**src/rtl/nibble_serial_adder_ctrl.sv**
```systemverilog
// ----------------------------------------------------------------------------
// nibble_serial_adder_ctrl
// Sequences a WIDTH-bit add or subtract (WIDTH = 4*NIBBLES) through one shared,
// purely combinational external 4-bit adder slice. One nibble is processed per
// clock, starting with the least significant nibble. Subtraction is done as
// A + ~B + 1: B is inverted when latched and the initial carry is set to 1.
//
// Ports
//   clk        in   1      rising-edge clock
//   rst_n      in   1      asynchronous reset, active low
//   start      in   1      request; operands latched when accepted (IDLE/DONE)
//   sub        in   1      0: A+B, 1: A-B
//   A, B       in   WIDTH  operands
//   busy       out  1      high while nibbles are being processed
//   done       out  1      one-cycle pulse when Sum/Cout/Overflow update
//   Sum        out  WIDTH  result, held until the next completion
//   Cout       out  1      carry out of the MSB (sub: 1 = no borrow)
//   Overflow   out  1      signed overflow of the WIDTH-bit operation
//   slice_a    out  4      current A nibble to the slice
//   slice_b    out  4      current (possibly inverted) B nibble to the slice
//   slice_cin  out  1      carry into the slice
//   slice_sum  in   4      nibble sum from the slice
//   slice_cout in   1      nibble carry out from the slice
// ----------------------------------------------------------------------------
module nibble_serial_adder_ctrl #(
    parameter  int NIBBLES = 4,
    localparam int WIDTH   = 4 * NIBBLES,
    localparam int IW      = (NIBBLES > 1) ? $clog2(NIBBLES) : 1
) (
    input  logic             clk,
    input  logic             rst_n,
    input  logic             start,
    input  logic             sub,
    input  logic [WIDTH-1:0] A,
    input  logic [WIDTH-1:0] B,
    output logic             busy,
    output logic             done,
    output logic [WIDTH-1:0] Sum,
    output logic             Cout,
    output logic             Overflow,
    output logic [3:0]       slice_a,
    output logic [3:0]       slice_b,
    output logic             slice_cin,
    input  logic [3:0]       slice_sum,
    input  logic             slice_cout
);

    typedef enum logic [1:0] {
        S_IDLE = 2'd0,
        S_ADD  = 2'd1,
        S_DONE = 2'd2
    } state_t;

    localparam logic [IW-1:0] LAST_IDX = IW'(NIBBLES - 1);

    state_t            state_r;
    state_t            state_s;
    logic              accept_s;
    logic              last_s;
    logic [IW-1:0]     idx_r;
    logic              carry_r;
    logic [WIDTH-1:0]  a_reg_r;
    logic [WIDTH-1:0]  b_reg_r;
    logic [WIDTH-1:0]  work_r;
    logic [WIDTH-1:0]  work_s;
    logic              ovf_s;
    logic [IW+1:0]     bit_ofs_s;

    // Bit offset of the nibble currently being processed.
    assign bit_ofs_s = {idx_r, 2'b00};

    // Next-state decode; accept_s marks an operand latch, last_s the completion edge.
    always_comb begin
        state_s  = state_r;
        accept_s = 1'b0;
        last_s   = 1'b0;
        case (state_r)
            S_IDLE, S_DONE: begin
                if (start) begin
                    state_s  = S_ADD;
                    accept_s = 1'b1;
                end else begin
                    state_s  = S_IDLE;
                end
            end
            S_ADD: begin
                if (idx_r == LAST_IDX) begin
                    state_s = S_DONE;
                    last_s  = 1'b1;
                end else begin
                    state_s = S_ADD;
                end
            end
            default: begin
                state_s = S_IDLE;
            end
        endcase
    end

    // Drive the slice from the latched operands; quiet (all zero) outside ADD.
    always_comb begin
        slice_a   = 4'h0;
        slice_b   = 4'h0;
        slice_cin = 1'b0;
        if (state_r == S_ADD) begin
            slice_a   = a_reg_r[bit_ofs_s +: 4];
            slice_b   = b_reg_r[bit_ofs_s +: 4];
            slice_cin = carry_r;
        end else begin
            slice_a   = 4'h0;
            slice_b   = 4'h0;
            slice_cin = 1'b0;
        end
    end

    // Work register with the current nibble merged in; on the last nibble this
    // is the complete result (also covers NIBBLES=1 with no lower bits).
    always_comb begin
        work_s = work_r;
        work_s[bit_ofs_s +: 4] = slice_sum;
    end

    // Signed overflow: operands (B already inverted for sub) agree in sign,
    // result sign differs.
    assign ovf_s = (a_reg_r[WIDTH-1] == b_reg_r[WIDTH-1]) &&
                   (slice_sum[3] != a_reg_r[WIDTH-1]);

    // FSM state register.
    always_ff @(posedge clk or negedge rst_n) begin
        if (!rst_n) begin
            state_r <= S_IDLE;
        end else begin
            state_r <= state_s;
        end
    end

    // Operand, carry, work and result registers plus registered handshake.
    always_ff @(posedge clk or negedge rst_n) begin
        if (!rst_n) begin
            busy     <= 1'b0;
            done     <= 1'b0;
            Sum      <= '0;
            Cout     <= 1'b0;
            Overflow <= 1'b0;
            idx_r    <= '0;
            carry_r  <= 1'b0;
            a_reg_r  <= '0;
            b_reg_r  <= '0;
            work_r   <= '0;
        end else begin
            busy <= (state_s == S_ADD);
            done <= last_s;
            if (accept_s) begin
                a_reg_r <= A;
                b_reg_r <= sub ? ~B : B;
                carry_r <= sub;
                idx_r   <= '0;
            end else if (state_r == S_ADD) begin
                work_r  <= work_s;
                carry_r <= slice_cout;
                idx_r   <= last_s ? '0 : idx_r + IW'(1'b1);
                if (last_s) begin
                    Sum      <= work_s;
                    Cout     <= slice_cout;
                    Overflow <= ovf_s;
                end
            end
        end
    end

endmodule

```
**config.mk**
```make
export PLATFORM = asap7
export DESIGN_NAME = nibble_serial_adder_ctrl
export DESIGN_NICKNAME = d
export VERILOG_FILES = /design/src/rtl/nibble_serial_adder_ctrl.sv
export SDC_FILE = /design/constraint.sdc
export NUM_CORES = 1
export LEC_CHECK = 0
export ABC_AREA = 1
export BUFFER_PORTS_ARGS = -buffer_cell BUFx2_ASAP7_75t_R
export CORE_MARGIN = 2
export CORE_UTILIZATION = 62
export CORNER = TC
export CTS_CLUSTER_DIAMETER = 25
export CTS_CLUSTER_SIZE = 10
export DETAILED_ROUTE_END_ITERATION = 16
export HOLD_SLACK_MARGIN = 5.0
export PLACE_DENSITY = 0.95
export SLEW_MARGIN = 0
export SYNTH_ARGS = -nofsm -noshare
export SYNTH_HDL_FRONTEND = slang
export SYNTH_SLANG_ARGS = --single-unit
```
**constraint.sdc**
```tcl
# times in ps, capacitances in fF
create_clock -name clk -period 585 [get_ports clk]
set_clock_uncertainty 5 [all_clocks]
set_input_delay 58.5 -clock clk [delete_from_list [all_inputs] [get_ports clk]]
set_output_delay 58.5 -clock clk [all_outputs]
set_load 1 [all_outputs]
```
# ---- Yosys cells after proc, flatten, opt, wreduce, memory -nomap -nowiden
# Index checks and enable logic that the tools add are counted.
dict set report word_totals {
  latchBits 0
  in_bits 41
  regBits 73
  mem_count 0
  elab_cells 48
  romBits 0
  output_inout_bits 29
  ram_bits 0
}
dict set report classes {
  add_sub_neg 2
  reduce_logical 6
  div_mod_pow 0
  bitwise 2
  n_mux 17
  multipliers 0
  eq_ne 6
  order_cmp 0
  shifts 4
}
# operator count
set ops {}
lappend ops {{variable part select 16 x 5 -> 4 bit} 2}
lappend ops {{bitwise mux 16 bit} 1}
lappend ops {{2-to-1 mux 16 bit} 1}
lappend ops {{NOT 16 bit} 1}
lappend ops {{variable shift 4 x 6 -> 16 bit (first input constant)} 1}
lappend ops {{variable part select 4 x 6 -> 16 bit} 1}
lappend ops {{2-to-1 mux 1 bit} 8}
lappend ops {{2-to-1 mux 2 bit} 4}
lappend ops {{2-to-1 mux 4 bit} 2}
lappend ops {{negation 4 -> 6 bit} 1}
lappend ops {{== test 2 x 1 -> 1 bit (second input constant)} 2}
lappend ops {{== test 2 bit (second input constant)} 2}
lappend ops {{one-hot mux 2 bit (2 select lines)} 1}
lappend ops {{AND reduction 3 bit} 1}
lappend ops {{adder 2 x 1 -> 2 bit (second input constant)} 1}
lappend ops {{logical NOT 2 bit} 1}
lappend ops {{AND reduction 2 bit} 1}
lappend ops {{nonzero test 2 bit} 1}
lappend ops {{OR reduction 2 bit} 1}
lappend ops {{== test 1 bit} 1}
lappend ops {{logical AND 1 bit} 1}
lappend ops {{inequality test 1 bit} 1}
lappend ops {{NOT 1 bit} 1}

# ---- Longest topological paths before layout
# Gate-level depths: netlist of the first run.
dict set report logic_depth {
  word_depth 6
  mapped_depth 6
  depth_no_buf 5
}

# ---- Worst setup path after synthesis of the first run
# OpenSTA, ideal clock, no wires.
dict set report synth_path {
  path_kind {flip-flop to output port}
  startpoint {reg idx_r[0]}
  endpoint {out slice_a[0]}
  arrival_time_ps 194.1
  setup_slack_ps 327.4
  required_time_ps 521.5
  path_buffers 2
  stages_incl_launch_ff 7
  cell_sequence {DFFASRHQNx1 -> BUFx6f -> INVx1 -> BUFx2 -> NOR2x1 -> OAI21x1 -> AOI21x1}
}
dict set report synth_via {
  elab_chain_cells 2
}
# item line
set synth_rtl {}
lappend synth_rtl {{start, declared} 60} ;# logic [IW-1:0] idx_r;
lappend synth_rtl {{start signal, assigned} 161} ;# idx_r <= last_s ? '0 : idx_r + IW'(1'b1);
lappend synth_rtl {{variable part select 16 x 5 -> 4 bit} 106} ;# slice_a = a_reg_r[bit_ofs_s +: 4];
lappend synth_rtl {{2-to-1 mux 4 bit} 105} ;# if (state_r == S_ADD) begin
lappend synth_rtl {{end, declared} 41} ;# output logic [3:0] slice_a,
# Every way passes these cells.

# ---- Worst setup path after layout of the first run
dict set report layout_path {
  startpoint {reg idx_r[1]}
  endpoint {out slice_a[1]}
}
# The elaborated chain is that of the path after synthesis.

==> impl_metrics.py, run 1 <==
metrics = {
    "sta": {
        "hold_viol": 0,
        "final_max_slew_viol_count": 0,
        "rsz0062_at_grt": "no",
        "tns_ps": 0,
        "final.min_clock_period_ps": 432,
        "worst_pin_slew_ps": 292,
        "setup_viol": 0,
        "max_clock_freq_mhz": 2310,
        "slew_headroom_pct": 8.64,
        "period_share_pct": 73.8,
    },
    "placement": {
        "place_area_sq_um": 63.2,
        "dpl.hpwl_um": 788,
        "place_congestion": 0.558,
        "io_buffers": 69,
        "dp.cells": 557,
    },
    "synthesis": {
        "synth-warning-count": 1,
        "synth_area_leaders": "DFFASRHQNx1, NOR2x1, AOI21x1, OAI21x1, AO21x1",
        "synth_top_cell_by_area": "DFFASRHQNx1",
        "ys_ff_latch": 67,
        "postSynthAreaPerCell_sq_um": 0.147,
        "synth-seq-area-share_pct": 46.0,
        "yosysUniqueCellTypes": 22,
        "synth_area_sq_um": 55.2,
        "synth_cells": 376,
        "ys.flop_type": "DFFASRHQNx1",
        "synthTopCellsByCount": "NOR2x1, DFFASRHQNx1, AOI21x1, AO21x1, OAI21x1",
        "synth_top_area_share_pct": 46.0,
        "synth_most_common_cell": "NOR2x1",
        "postSynth.asyncResetShare_pct": 100,
    },
    "cells_and_area": {
        "nNetsFinal": 556,
        "antennaDiodeCount": 0,
        "final_area_sq_um": 65.9,
        "fill_cells": 405,
        "final_cells": 587,
        "area_growth_pct": 19.4,
        "drive_gt1_share_pct": 26.8,
    },
    "global_route": {
        "grt_pass1_wl_um": 1760,
        "overflow": 0,
        "grt_use_total_pct": 7.41,
        "grt_max_degree": 68,
        "grt_pass1_vias": 3582,
    },
    "clocking": {
        "htree_levels": 3,
        "clk_latency_ps": 64,
        "clock_sinks": 67,
        "cts_root_buf": "BUFx2",
        "cts_buffers": 9,
        "cts_tree": "done",
        "hold_buffers": 2,
        "post-cts-setup-buffers": 0,
        "path_clk_slew_ps": 34,
        "clockBufferDepth": 2,
        "cts-resized-gates": 0,
    },
    "floorplanning": {
        "boundaryPins": 70,
        "dieWidth_um": 13.4,
        "fp.dieH_um": 13.4,
        "start_util_pct": 64.4,
        "design.die.area_sq_um": 181,
        "coreArea_sq_um": 85.8,
        "rows": 34,
    },
    "route": {
        "wl_per_cell_um": 1.87,
        "wl_um": 1100,
        "ant_nets": 0,
        "first_iter_violations": 94,
        "vias": 3757,
        "drc_errors": 0,
        "viasPerCell": 6.40,
        "drtPass1Iterations": 4,
    },
    "power": {
        "p_leak_nw": 40.4,
        "netSwitchingPower_w": 0.000344,
        "switching_share_pct": 44.0,
        "power_density_mw_per_mm2": 11900,
        "combPwrFrac_pct": 51.6,
        "internal-power_w": 0.000438,
        "vdd_drop_max_v": 0.00477,
        "p_seq_share_pct": 36.4,
        "power.share.clock_pct": 12.1,
    },
    "critical_path": {
        "critPathArrivalTime_ps": 368,
        "critPathLaunchType": "register",
        "worstPathMaxFanout": 13,
        "crit_required_ps": 522,
        "crit_path_end_kind": "primary output",
        "critical_path_class": "register to primary output",
    },
    "flow_run": {
        "cap_violations": 0,
    },
    "status": {
        "outcome": "finished clean",
    },
    "min_path": {
        "hold_class": "primary input to register",
    },
}
## cells in the final DEF, fill, tap and decap left out, types with 2 or more instances in the layout
cell          n
AOI21x1      55
BUFx2        94
AO21x1       34
NAND2x1       9
XOR2x2       16
TIEHIx1      67
AND3x1        4
BUFx10        2
INVx2         2
OAI21x1      33
BUFx8         3
BUFx3         5
AND2x2       13
INVx1        28
NOR2x2        2
NOR2x1       80
DFFASRHQNx1  67
## layout make-up
cell class | count | area, sq um | share of cell area, %
Timing Repair Buffer | 89 | 6.56 | 9.95
Sequential cell | 67 | 25.4 | 38.5
Tie cell | 67 | 2.93 | 4.44
Clock buffer | 15 | 1.66 | 2.52
Tap cell | 68 | 1.98 | 3.01
Inverter | 31 | 1.43 | 2.17
Multi-Input combinational cell | 250 | 26.0 | 39.4
## sequential cells by signal (all words and copies together) (netlist names)
register / count
Sum: 16
state_r: 1
b_reg_r: 16
a_reg_r: 16
work_r: 12
Cout: 1
carry_r: 1
done: 1
Overflow: 1
idx_r: 2
## path summary, 6_finish.rpt
check                           startpoint          to  slack (ps)  depth (start not counted)
worst min-delay path            slice_cout        Cout           8                          3
worst max-delay path              idx_r[1]  slice_a[1]         153                          4
max in group asynchronous            rst_n   work_r[4]         484                          2
worst max register to register    idx_r[1]     Sum[10]         233                          4
min in group asynchronous            rst_n     Sum[14]          28                          2
worst min register to register      Sum[7]      Sum[7]          60                          3
## layer usage
metal / routed length (um) / part of all wire, % / GRT usage (%)
M7: 0 / 0 / 0.0640
M6: 0 / 0 / 0
M5: 56 / 5.1 / 2.88
M4: 149 / 14 / 2.94
M3: 528 / 48 / 14.6
M2: 361 / 33 / 15.9
## cell families (layout without fill, tap and decap cells)
family | Yosys count | after routing | share of synthesized area [%]
other | 1 | 67 | 0.0792
AO/OA/AOI/OAI | 123 | 123 | 24.2
flip-flops | 67 | 67 | 46.0
XOR/XNOR | 16 | 16 | 4.65
AND/OR/NAND/NOR | 111 | 111 | 18.2
buffers and inverters | 58 | 135 | 6.91
## worst max-delay path, cell delays in order (launching register included)
cell and delay (ps):
DFFASRHQNx1 113, INVx1 112, OAI21x1 33, AOI21x1 15, BUFx2 24
## through the flow
| stage | setup WS, ps | util, % | total power, W | hold slack (ps) |
|---|---|---|---|---|
| 3_3_place_gp | 238 | 73.7 | 0.000683 | 61.9 |
| 5_1_grt | 142 | 76.9 | 0.000813 | 6.27 |
| 6_report | 153 | 76.9 | 0.000782 | 7.79 |
| 2_1_floorplan | 327 | - | 0.000628 | 32.3 |
| 4_1_cts | 158 | 75.8 | 0.000782 | 5.06 |
| 3_5_place_dp | 231 | 73.7 | 0.000691 | 62.4 |
## power groups by stage
stage / Sequential (W) / Clock [W] / Combinational (W)
6_report: 0.000285 / 0.0000944 / 0.000403
5_1_grt: 0.000288 / 0.0000979 / 0.000426
4_1_cts: 0.000285 / 0.0000938 / 0.000404
3_5_place_dp: 0.000289 / 0 / 0.000402
3_3_place_gp: 0.000287 / 0 / 0.000396
2_1_floorplan: 0.000279 / 0 / 0.000349
No activity file was read; power rests on OpenSTA's default activity.
==> run 2: changes to the inputs <==
--- a/config.mk
+++ b/config.mk
@@ -8,13 +8,13 @@
 export ABC_AREA = 1
 export BUFFER_PORTS_ARGS = -buffer_cell BUFx2_ASAP7_75t_R
 export CORE_MARGIN = 2
-export CORE_UTILIZATION = 62
+export CORE_UTILIZATION = 57
 export CORNER = TC
 export CTS_CLUSTER_DIAMETER = 25
 export CTS_CLUSTER_SIZE = 10
 export DETAILED_ROUTE_END_ITERATION = 16
 export HOLD_SLACK_MARGIN = 5.0
-export PLACE_DENSITY = 0.95
+export PLACE_DENSITY = 0.93
 export SLEW_MARGIN = 0
 export SYNTH_ARGS = -nofsm -noshare
 export SYNTH_HDL_FRONTEND = slang
==> constraint.sdc (replaced) <==
# times in ps, capacitances in fF
create_clock -name clk -period 440 [get_ports clk]
set_clock_uncertainty 5 [all_clocks]
set_input_delay 44 -clock clk [delete_from_list [all_inputs] [get_ports clk]]
set_output_delay 44 -clock clk [all_outputs]
set_load 1 [all_outputs]
==> run 2 against run 1 <==
  * Combinational power up 34%
  * Sequential cell count is the same
  * Clock power grew 25%
  * Global-route usage down 0.58 points
  * Core utilization decreased by 3.6 points
  * Via count rose by 1.9%
  * Register-to-register slack got worse by 130 ps
  * Die area up 6.1%
  * Power increased by 32%
  * Count of clock-buffer cells in the layout fell by 1
  * Non-clock buffer count increased by 23
  * Critical path depth is the same
==> impl_metrics.py, run 2 (same netlist as run 1, synthesis figures left out) <==
metrics = {
    "status": {
        "outcome": "finished clean",
    },
    "critical_path": {
        "critical_path_class": "register to primary output",
        "crit_path_end_kind": "primary output",
        "worstPathMaxFanout": 13,
        "critPathMaxStageDelay_ps": 108,
        "critPathLaunchType": "register",
        "crit_path_cell_trace": "INVx1 -> OAI21x1 -> AOI21x1 -> BUFx2",
        "crit_slowest_cell": "DFFASRHQNx1",
        "critPathArrivalTime_ps": 351,
        "critical_path_buf_inv_count": 2,
        "cp_top_family": "buffers and inverters",
        "crit_required_ps": 391,
    },
    "sta": {
        "hold_viol": 0,
        "final_max_slew_viol_count": 0,
        "slew_headroom_pct": 18.3,
        "period_share_pct": 90.8,
        "worst_pin_slew_ps": 261,
        "final.min_clock_period_ps": 400,
        "max_clock_freq_mhz": 2500,
        "setup_viol": 0,
        "tns_ps": 0,
        "rsz0062_at_grt": "no",
    },
    "route": {
        "ant_nets": 0,
        "wl_um": 1080,
        "first_iter_violations": 66,
        "wl_per_cell_um": 1.76,
        "drc_errors": 0,
        "vias": 3828,
        "viasPerCell": 6.24,
        "drtPass1Iterations": 4,
    },
    "global_route": {
        "grt_max_degree": 61,
        "grt_pass1_vias": 3527,
        "grt_pass1_wl_um": 1760,
        "overflow": 0,
        "grt_use_total_pct": 6.83,
    },
    "min_path": {
        "hold_class": "primary input to register",
    },
    "placement": {
        "dpl.hpwl_um": 788,
        "place_area_sq_um": 63.5,
        "io_buffers": 69,
        "place_congestion": 0.545,
    },
    "floorplanning": {
        "coreArea_sq_um": 92.4,
        "design.die.area_sq_um": 192,
        "start_util_pct": 59.8,
        "rows": 35,
        "fp.dieH_um": 13.8,
        "dieWidth_um": 13.8,
        "boundaryPins": 70,
    },
    "cells_and_area": {
        "drive_gt1_share_pct": 30.0,
        "final_common_cell": "BUFx2",
        "nNetsFinal": 579,
        "final_area_sq_um": 67.7,
        "fill_cells": 423,
        "antennaDiodeCount": 0,
        "ff_latch_area_sq_um": 25.4,
        "final_cell_mix": "BUFx2, NOR2x1, DFFASRHQNx1, TIEHIx1, AOI21x1",
        "area_growth_pct": 22.6,
        "reg.largest.list": "Sum: 16 flops, a_reg_r: 16 flops, b_reg_r: 16 flops",
        "multiInputGateArea_sq_um": 26.0,
    },
    "clocking": {
        "cts_root_buf": "BUFx2",
        "cts-resized-gates": 0,
        "clock_sinks": 67,
        "clk_latency_ps": 62,
        "clockBufferDepth": 2,
        "cts_buffers": 9,
        "post-cts-setup-buffers": 0,
        "cts_tree": "done",
        "htree_levels": 3,
        "path_clk_slew_ps": 35,
    },
    "power": {
        "p_leak_nw": 42.1,
        "power_density_mw_per_mm2": 15300,
        "vdd_drop_max_v": 0.00669,
    },
    "flow_run": {
        "cap_violations": 0,
    },
}
[run 2: changes by cell type in the layout (fill, tap and decap cells not counted), sizes merged]
cell,before,now
BUF,104,126
INV,31,33
[run 2: per-layer routing]
metal / vias up / track usage (%) / wire (um)
M1: 1459 / - / -
M2: 2068 / 15.5 / 380
M3: 255 / 12.9 / 528
M4: 46 / 3.02 / 127
M5: 0 / 2.15 / 41
M6: 0 / 0 / 0
M7: - / 0 / 0
[run 2: area by class of cell]
| type | instances | area share, % |
|---|---|---|
| multi-input cells | 250 | 38.4 |
| flip-flops and latches | 67 | 37.5 |
| repair buffers | 112 | 12.4 |
| tie cells | 67 | 4.33 |
| well taps | 70 | 3.01 |
| inverters | 31 | 2.11 |
| clock buffers | 14 | 2.04 |
| clock inverters | 2 | 0.280 |
[run 2: what timing repair did]
action / in CTS / in global routing
hold endpoints to repair: 18 / 20
hold buffers: 20 / 16
setup endpoints to repair: 0 / 0
[run 2: worst paths after layout]
check                           startpoint          to  slack (ps)  cells after the start
worst max register to register    idx_r[0]     Sum[14]          99                      6
max in group asynchronous            rst_n   work_r[0]         297                      2
worst min register to register      Sum[0]      Sum[0]          60                      3
worst max-delay path              idx_r[1]  slice_a[2]          40                      4
worst min-delay path            slice_cout        Cout           9                      4
min in group asynchronous            rst_n      Sum[7]          24                      1
[run 2: power breakdown]
part / leakage [nW] / total, W / internal [W] / switching [W]
clock network: 1.83 / 0.000118 / 0.0000538 / 0.0000640
registers: 12.1 / 0.000379 / 0.000308 / 0.0000710
logic: 28.2 / 0.000539 / 0.000214 / 0.000325
[run 2: worst min-delay path: stages]
cell and delay [ps]:
BUFx2 15, BUFx2 19, NAND2x1 12, NAND2x1 9
[run 2: through the flow]
stage | total power, W | instances | setup slack [ps] | utilization [%] | hold WS [ps]
2_1_floorplan | 0.000835 | 442 | 197 | - | 17.8
3_3_place_gp | 0.000909 | 561 | 110 | 68.8 | 61.9
3_5_place_dp | 0.000920 | 561 | 100 | 68.8 | 62.8
4_1_cts | 0.00104 | 597 | 42.6 | 72.1 | 5.17
5_1_grt | 0.00108 | 613 | 24.8 | 73.3 | 5.79
6_report | 0.00104 | 613 | 40.5 | 73.3 | 9.27
==> run 3: changes to the inputs <==
==> constraint.sdc (replaced) <==
# times in ps, capacitances in fF
create_clock -name clk -period 420 [get_ports clk]
set_clock_uncertainty 5 [all_clocks]
set_input_delay 42 -clock clk [delete_from_list [all_inputs] [get_ports clk]]
set_output_delay 42 -clock clk [all_outputs]
set_load 1 [all_outputs]
==> run 3 against run 2 <==
  * Register-to-register slack got worse by 18 ps
  * Clock power is 11% lower
  * Cell area decreased by 0.19%
  * Final cell count unchanged
  * Count of clock-buffer cells in the layout down 2
  * Setup slack gained 4.2 ps
  * Critical endpoint unchanged
==> impl_metrics.py, run 3 (same netlist as run 1, synthesis figures left out) <==
metrics = {
    "route": {
        "drt-m2-wl_um": 388,
        "first_iter_violations": 74,
        "vias": 3806,
        "viasPerCell": 6.21,
        "ant_nets": 0,
        "route.m4.wl_um": 119,
        "drc_errors": 0,
        "drtPass1Iterations": 2,
        "dr_wl_m3_um": 539,
        "wl_um": 1080,
        "wl_per_cell_um": 1.76,
    },
    "cells_and_area": {
        "drive_gt1_share_pct": 30.0,
        "ff_latch_area_sq_um": 25.4,
        "multiInputGateArea_sq_um": 26.0,
        "nNetsFinal": 581,
        "final_cell_mix": "BUFx2, NOR2x1, DFFASRHQNx1, TIEHIx1, AOI21x1",
        "final_cells": 613,
        "antennaDiodeCount": 0,
        "fill_cells": 408,
        "final_common_cell": "BUFx2",
        "reg.largest.list": "Sum: 16 flops, a_reg_r: 16 flops, b_reg_r: 16 flops",
        "area_growth_pct": 22.4,
    },
    "clocking": {
        "path_clk_slew_ps": 31,
        "cts_buffers": 9,
        "cts_root_buf": "BUFx2",
        "clockBufferDepth": 2,
        "clock_sinks": 67,
        "clk_latency_ps": 63,
        "cts_tree": "done",
        "htree_levels": 3,
    },
    "power": {
        "p_leak_nw": 41.9,
        "combPwrFrac_pct": 53.8,
        "finalPower_w": 0.00107,
        "internal-power_w": 0.000591,
        "vdd_drop_max_v": 0.00546,
        "p_seq_share_pct": 36.4,
        "power.share.clock_pct": 9.8,
        "switching_share_pct": 44.8,
        "netSwitchingPower_w": 0.000480,
        "power_density_mw_per_mm2": 15800,
    },
    "critical_path": {
        "critical_path_class": "register to primary output",
        "timing.critical_path.from": "state_r[0]",
        "worstSetupEndpoint": "slice_a[2]",
        "regToRegStartpoint": "idx_r[0]",
        "r2r_end": "Sum[12]",
        "worstPathMaxFanout": 14,
        "r2r_setup_slack_ps": 81,
        "critical_path_buf_inv_count": 3,
        "crit_path_cell_trace": "INVx2 -> NAND2x1 -> BUFx3 -> AOI21x1 -> BUFx2",
        "cp.depth": 5,
        "cp_top_family": "buffers and inverters",
        "critPathArrivalTime_ps": 328,
        "critPathMaxStageDelay_ps": 89,
        "critPathLaunchType": "register",
        "crit_path_end_kind": "primary output",
        "reg2regPathDepth": 6,
        "crit_slowest_cell": "DFFASRHQNx1",
        "crit_required_ps": 373,
    },
    "placement": {
        "dpl.hpwl_um": 807,
        "io_buffers": 69,
        "place_congestion": 0.547,
        "dp.cells": 562,
    },
    "sta": {
        "whs_ps": 5.54,
        "hold_viol": 0,
        "max_clock_freq_mhz": 2660,
        "tns_ps": 0,
        "final_max_slew_viol_count": 0,
        "final.min_clock_period_ps": 375,
        "period_share_pct": 89.4,
        "worst_pin_slew_ps": 195,
        "slew_headroom_pct": 39.0,
        "rsz0062_at_grt": "no",
        "setup_viol": 0,
    },
    "floorplanning": {
        "rows": 35,
        "fp.dieH_um": 13.8,
        "boundaryPins": 70,
        "coreArea_sq_um": 92.4,
        "dieWidth_um": 13.8,
        "start_util_pct": 59.8,
        "design.die.area_sq_um": 192,
    },
    "min_path": {
        "hold_class": "primary input to asynchronous set/reset pin",
    },
    "status": {
        "outcome": "finished clean",
    },
    "global_route": {
        "grt_pass1_wl_um": 1770,
        "grt_use_total_pct": 6.96,
        "overflow": 0,
        "grt_pass1_vias": 3594,
        "grt_max_degree": 43,
    },
    "flow_run": {
        "cap_violations": 0,
    },
}
run 3: metal layers:
metal / track usage (%) / share of wire [%]
M2: 15.4 / 36
M3: 13.9 / 50
M4: 2.49 / 11
M5: 2.19 / 2.9
M6: 0 / 0
M7: 0 / 0
run 3: metrics by stage:
| step | utilization, % | instance area (sq um) | setup slack [ps] |
|---|---|---|---|
| floorplan | - | 58.1 | 179 |
| global placement | 69.0 | 63.7 | 92.7 |
| detailed placement | 69.0 | 63.7 | 83.5 |
| CTS | 72.2 | 66.7 | 44.9 |
| global route | 73.2 | 67.6 | 30.2 |
| finish | 73.2 | 67.6 | 44.7 |
run 3: what timing repair did:
item	4_1_cts	5_1_grt
hold buffers	25	12
hold endpoints to repair	19	12
setup buffers	0	0
gates resized for setup	0	0
run 3: worst min-delay path by stage:
stage	from	end	slack (ps)	cells past startpoint
finish	rst_n	work_r[9]	6	1
global route	slice_cout	Cout	6	4
CTS	A[4]	a_reg_r[4]	5	3
detailed placement	A[2]	a_reg_r[2]	62	2
global placement	A[9]	a_reg_r[9]	62	2
floorplan	rst_n	Cout	16	0
run 3: worst reg2reg max path, stage delays in order (launching register included):
cell,delay [ps]
DFFASRHQNx1,67
BUFx3,58
NOR2x2,76
INVx4,21
NOR2x2,54
NOR2x1,28
NOR2x1,15
run 3: layout make-up:
cell class	instances	area share (%)
clock inverter	2	0.216
multi-input combinational	250	38.4
sequential	67	37.6
clock buffer	12	1.60
tie	67	4.33
tap	70	3.02
inverter	31	2.11
timing repair buffer	114	12.7
run 3: power groups by stage:
stage	registers [W]	logic [W]	clock network [W]
floorplan	0.000388	0.000487	0
global placement	0.000395	0.000559	0
CTS	0.000391	0.000577	0.000104
finish	0.000390	0.000576	0.000105
global route	0.000396	0.000609	0.000111
detailed placement	0.000397	0.000571	0
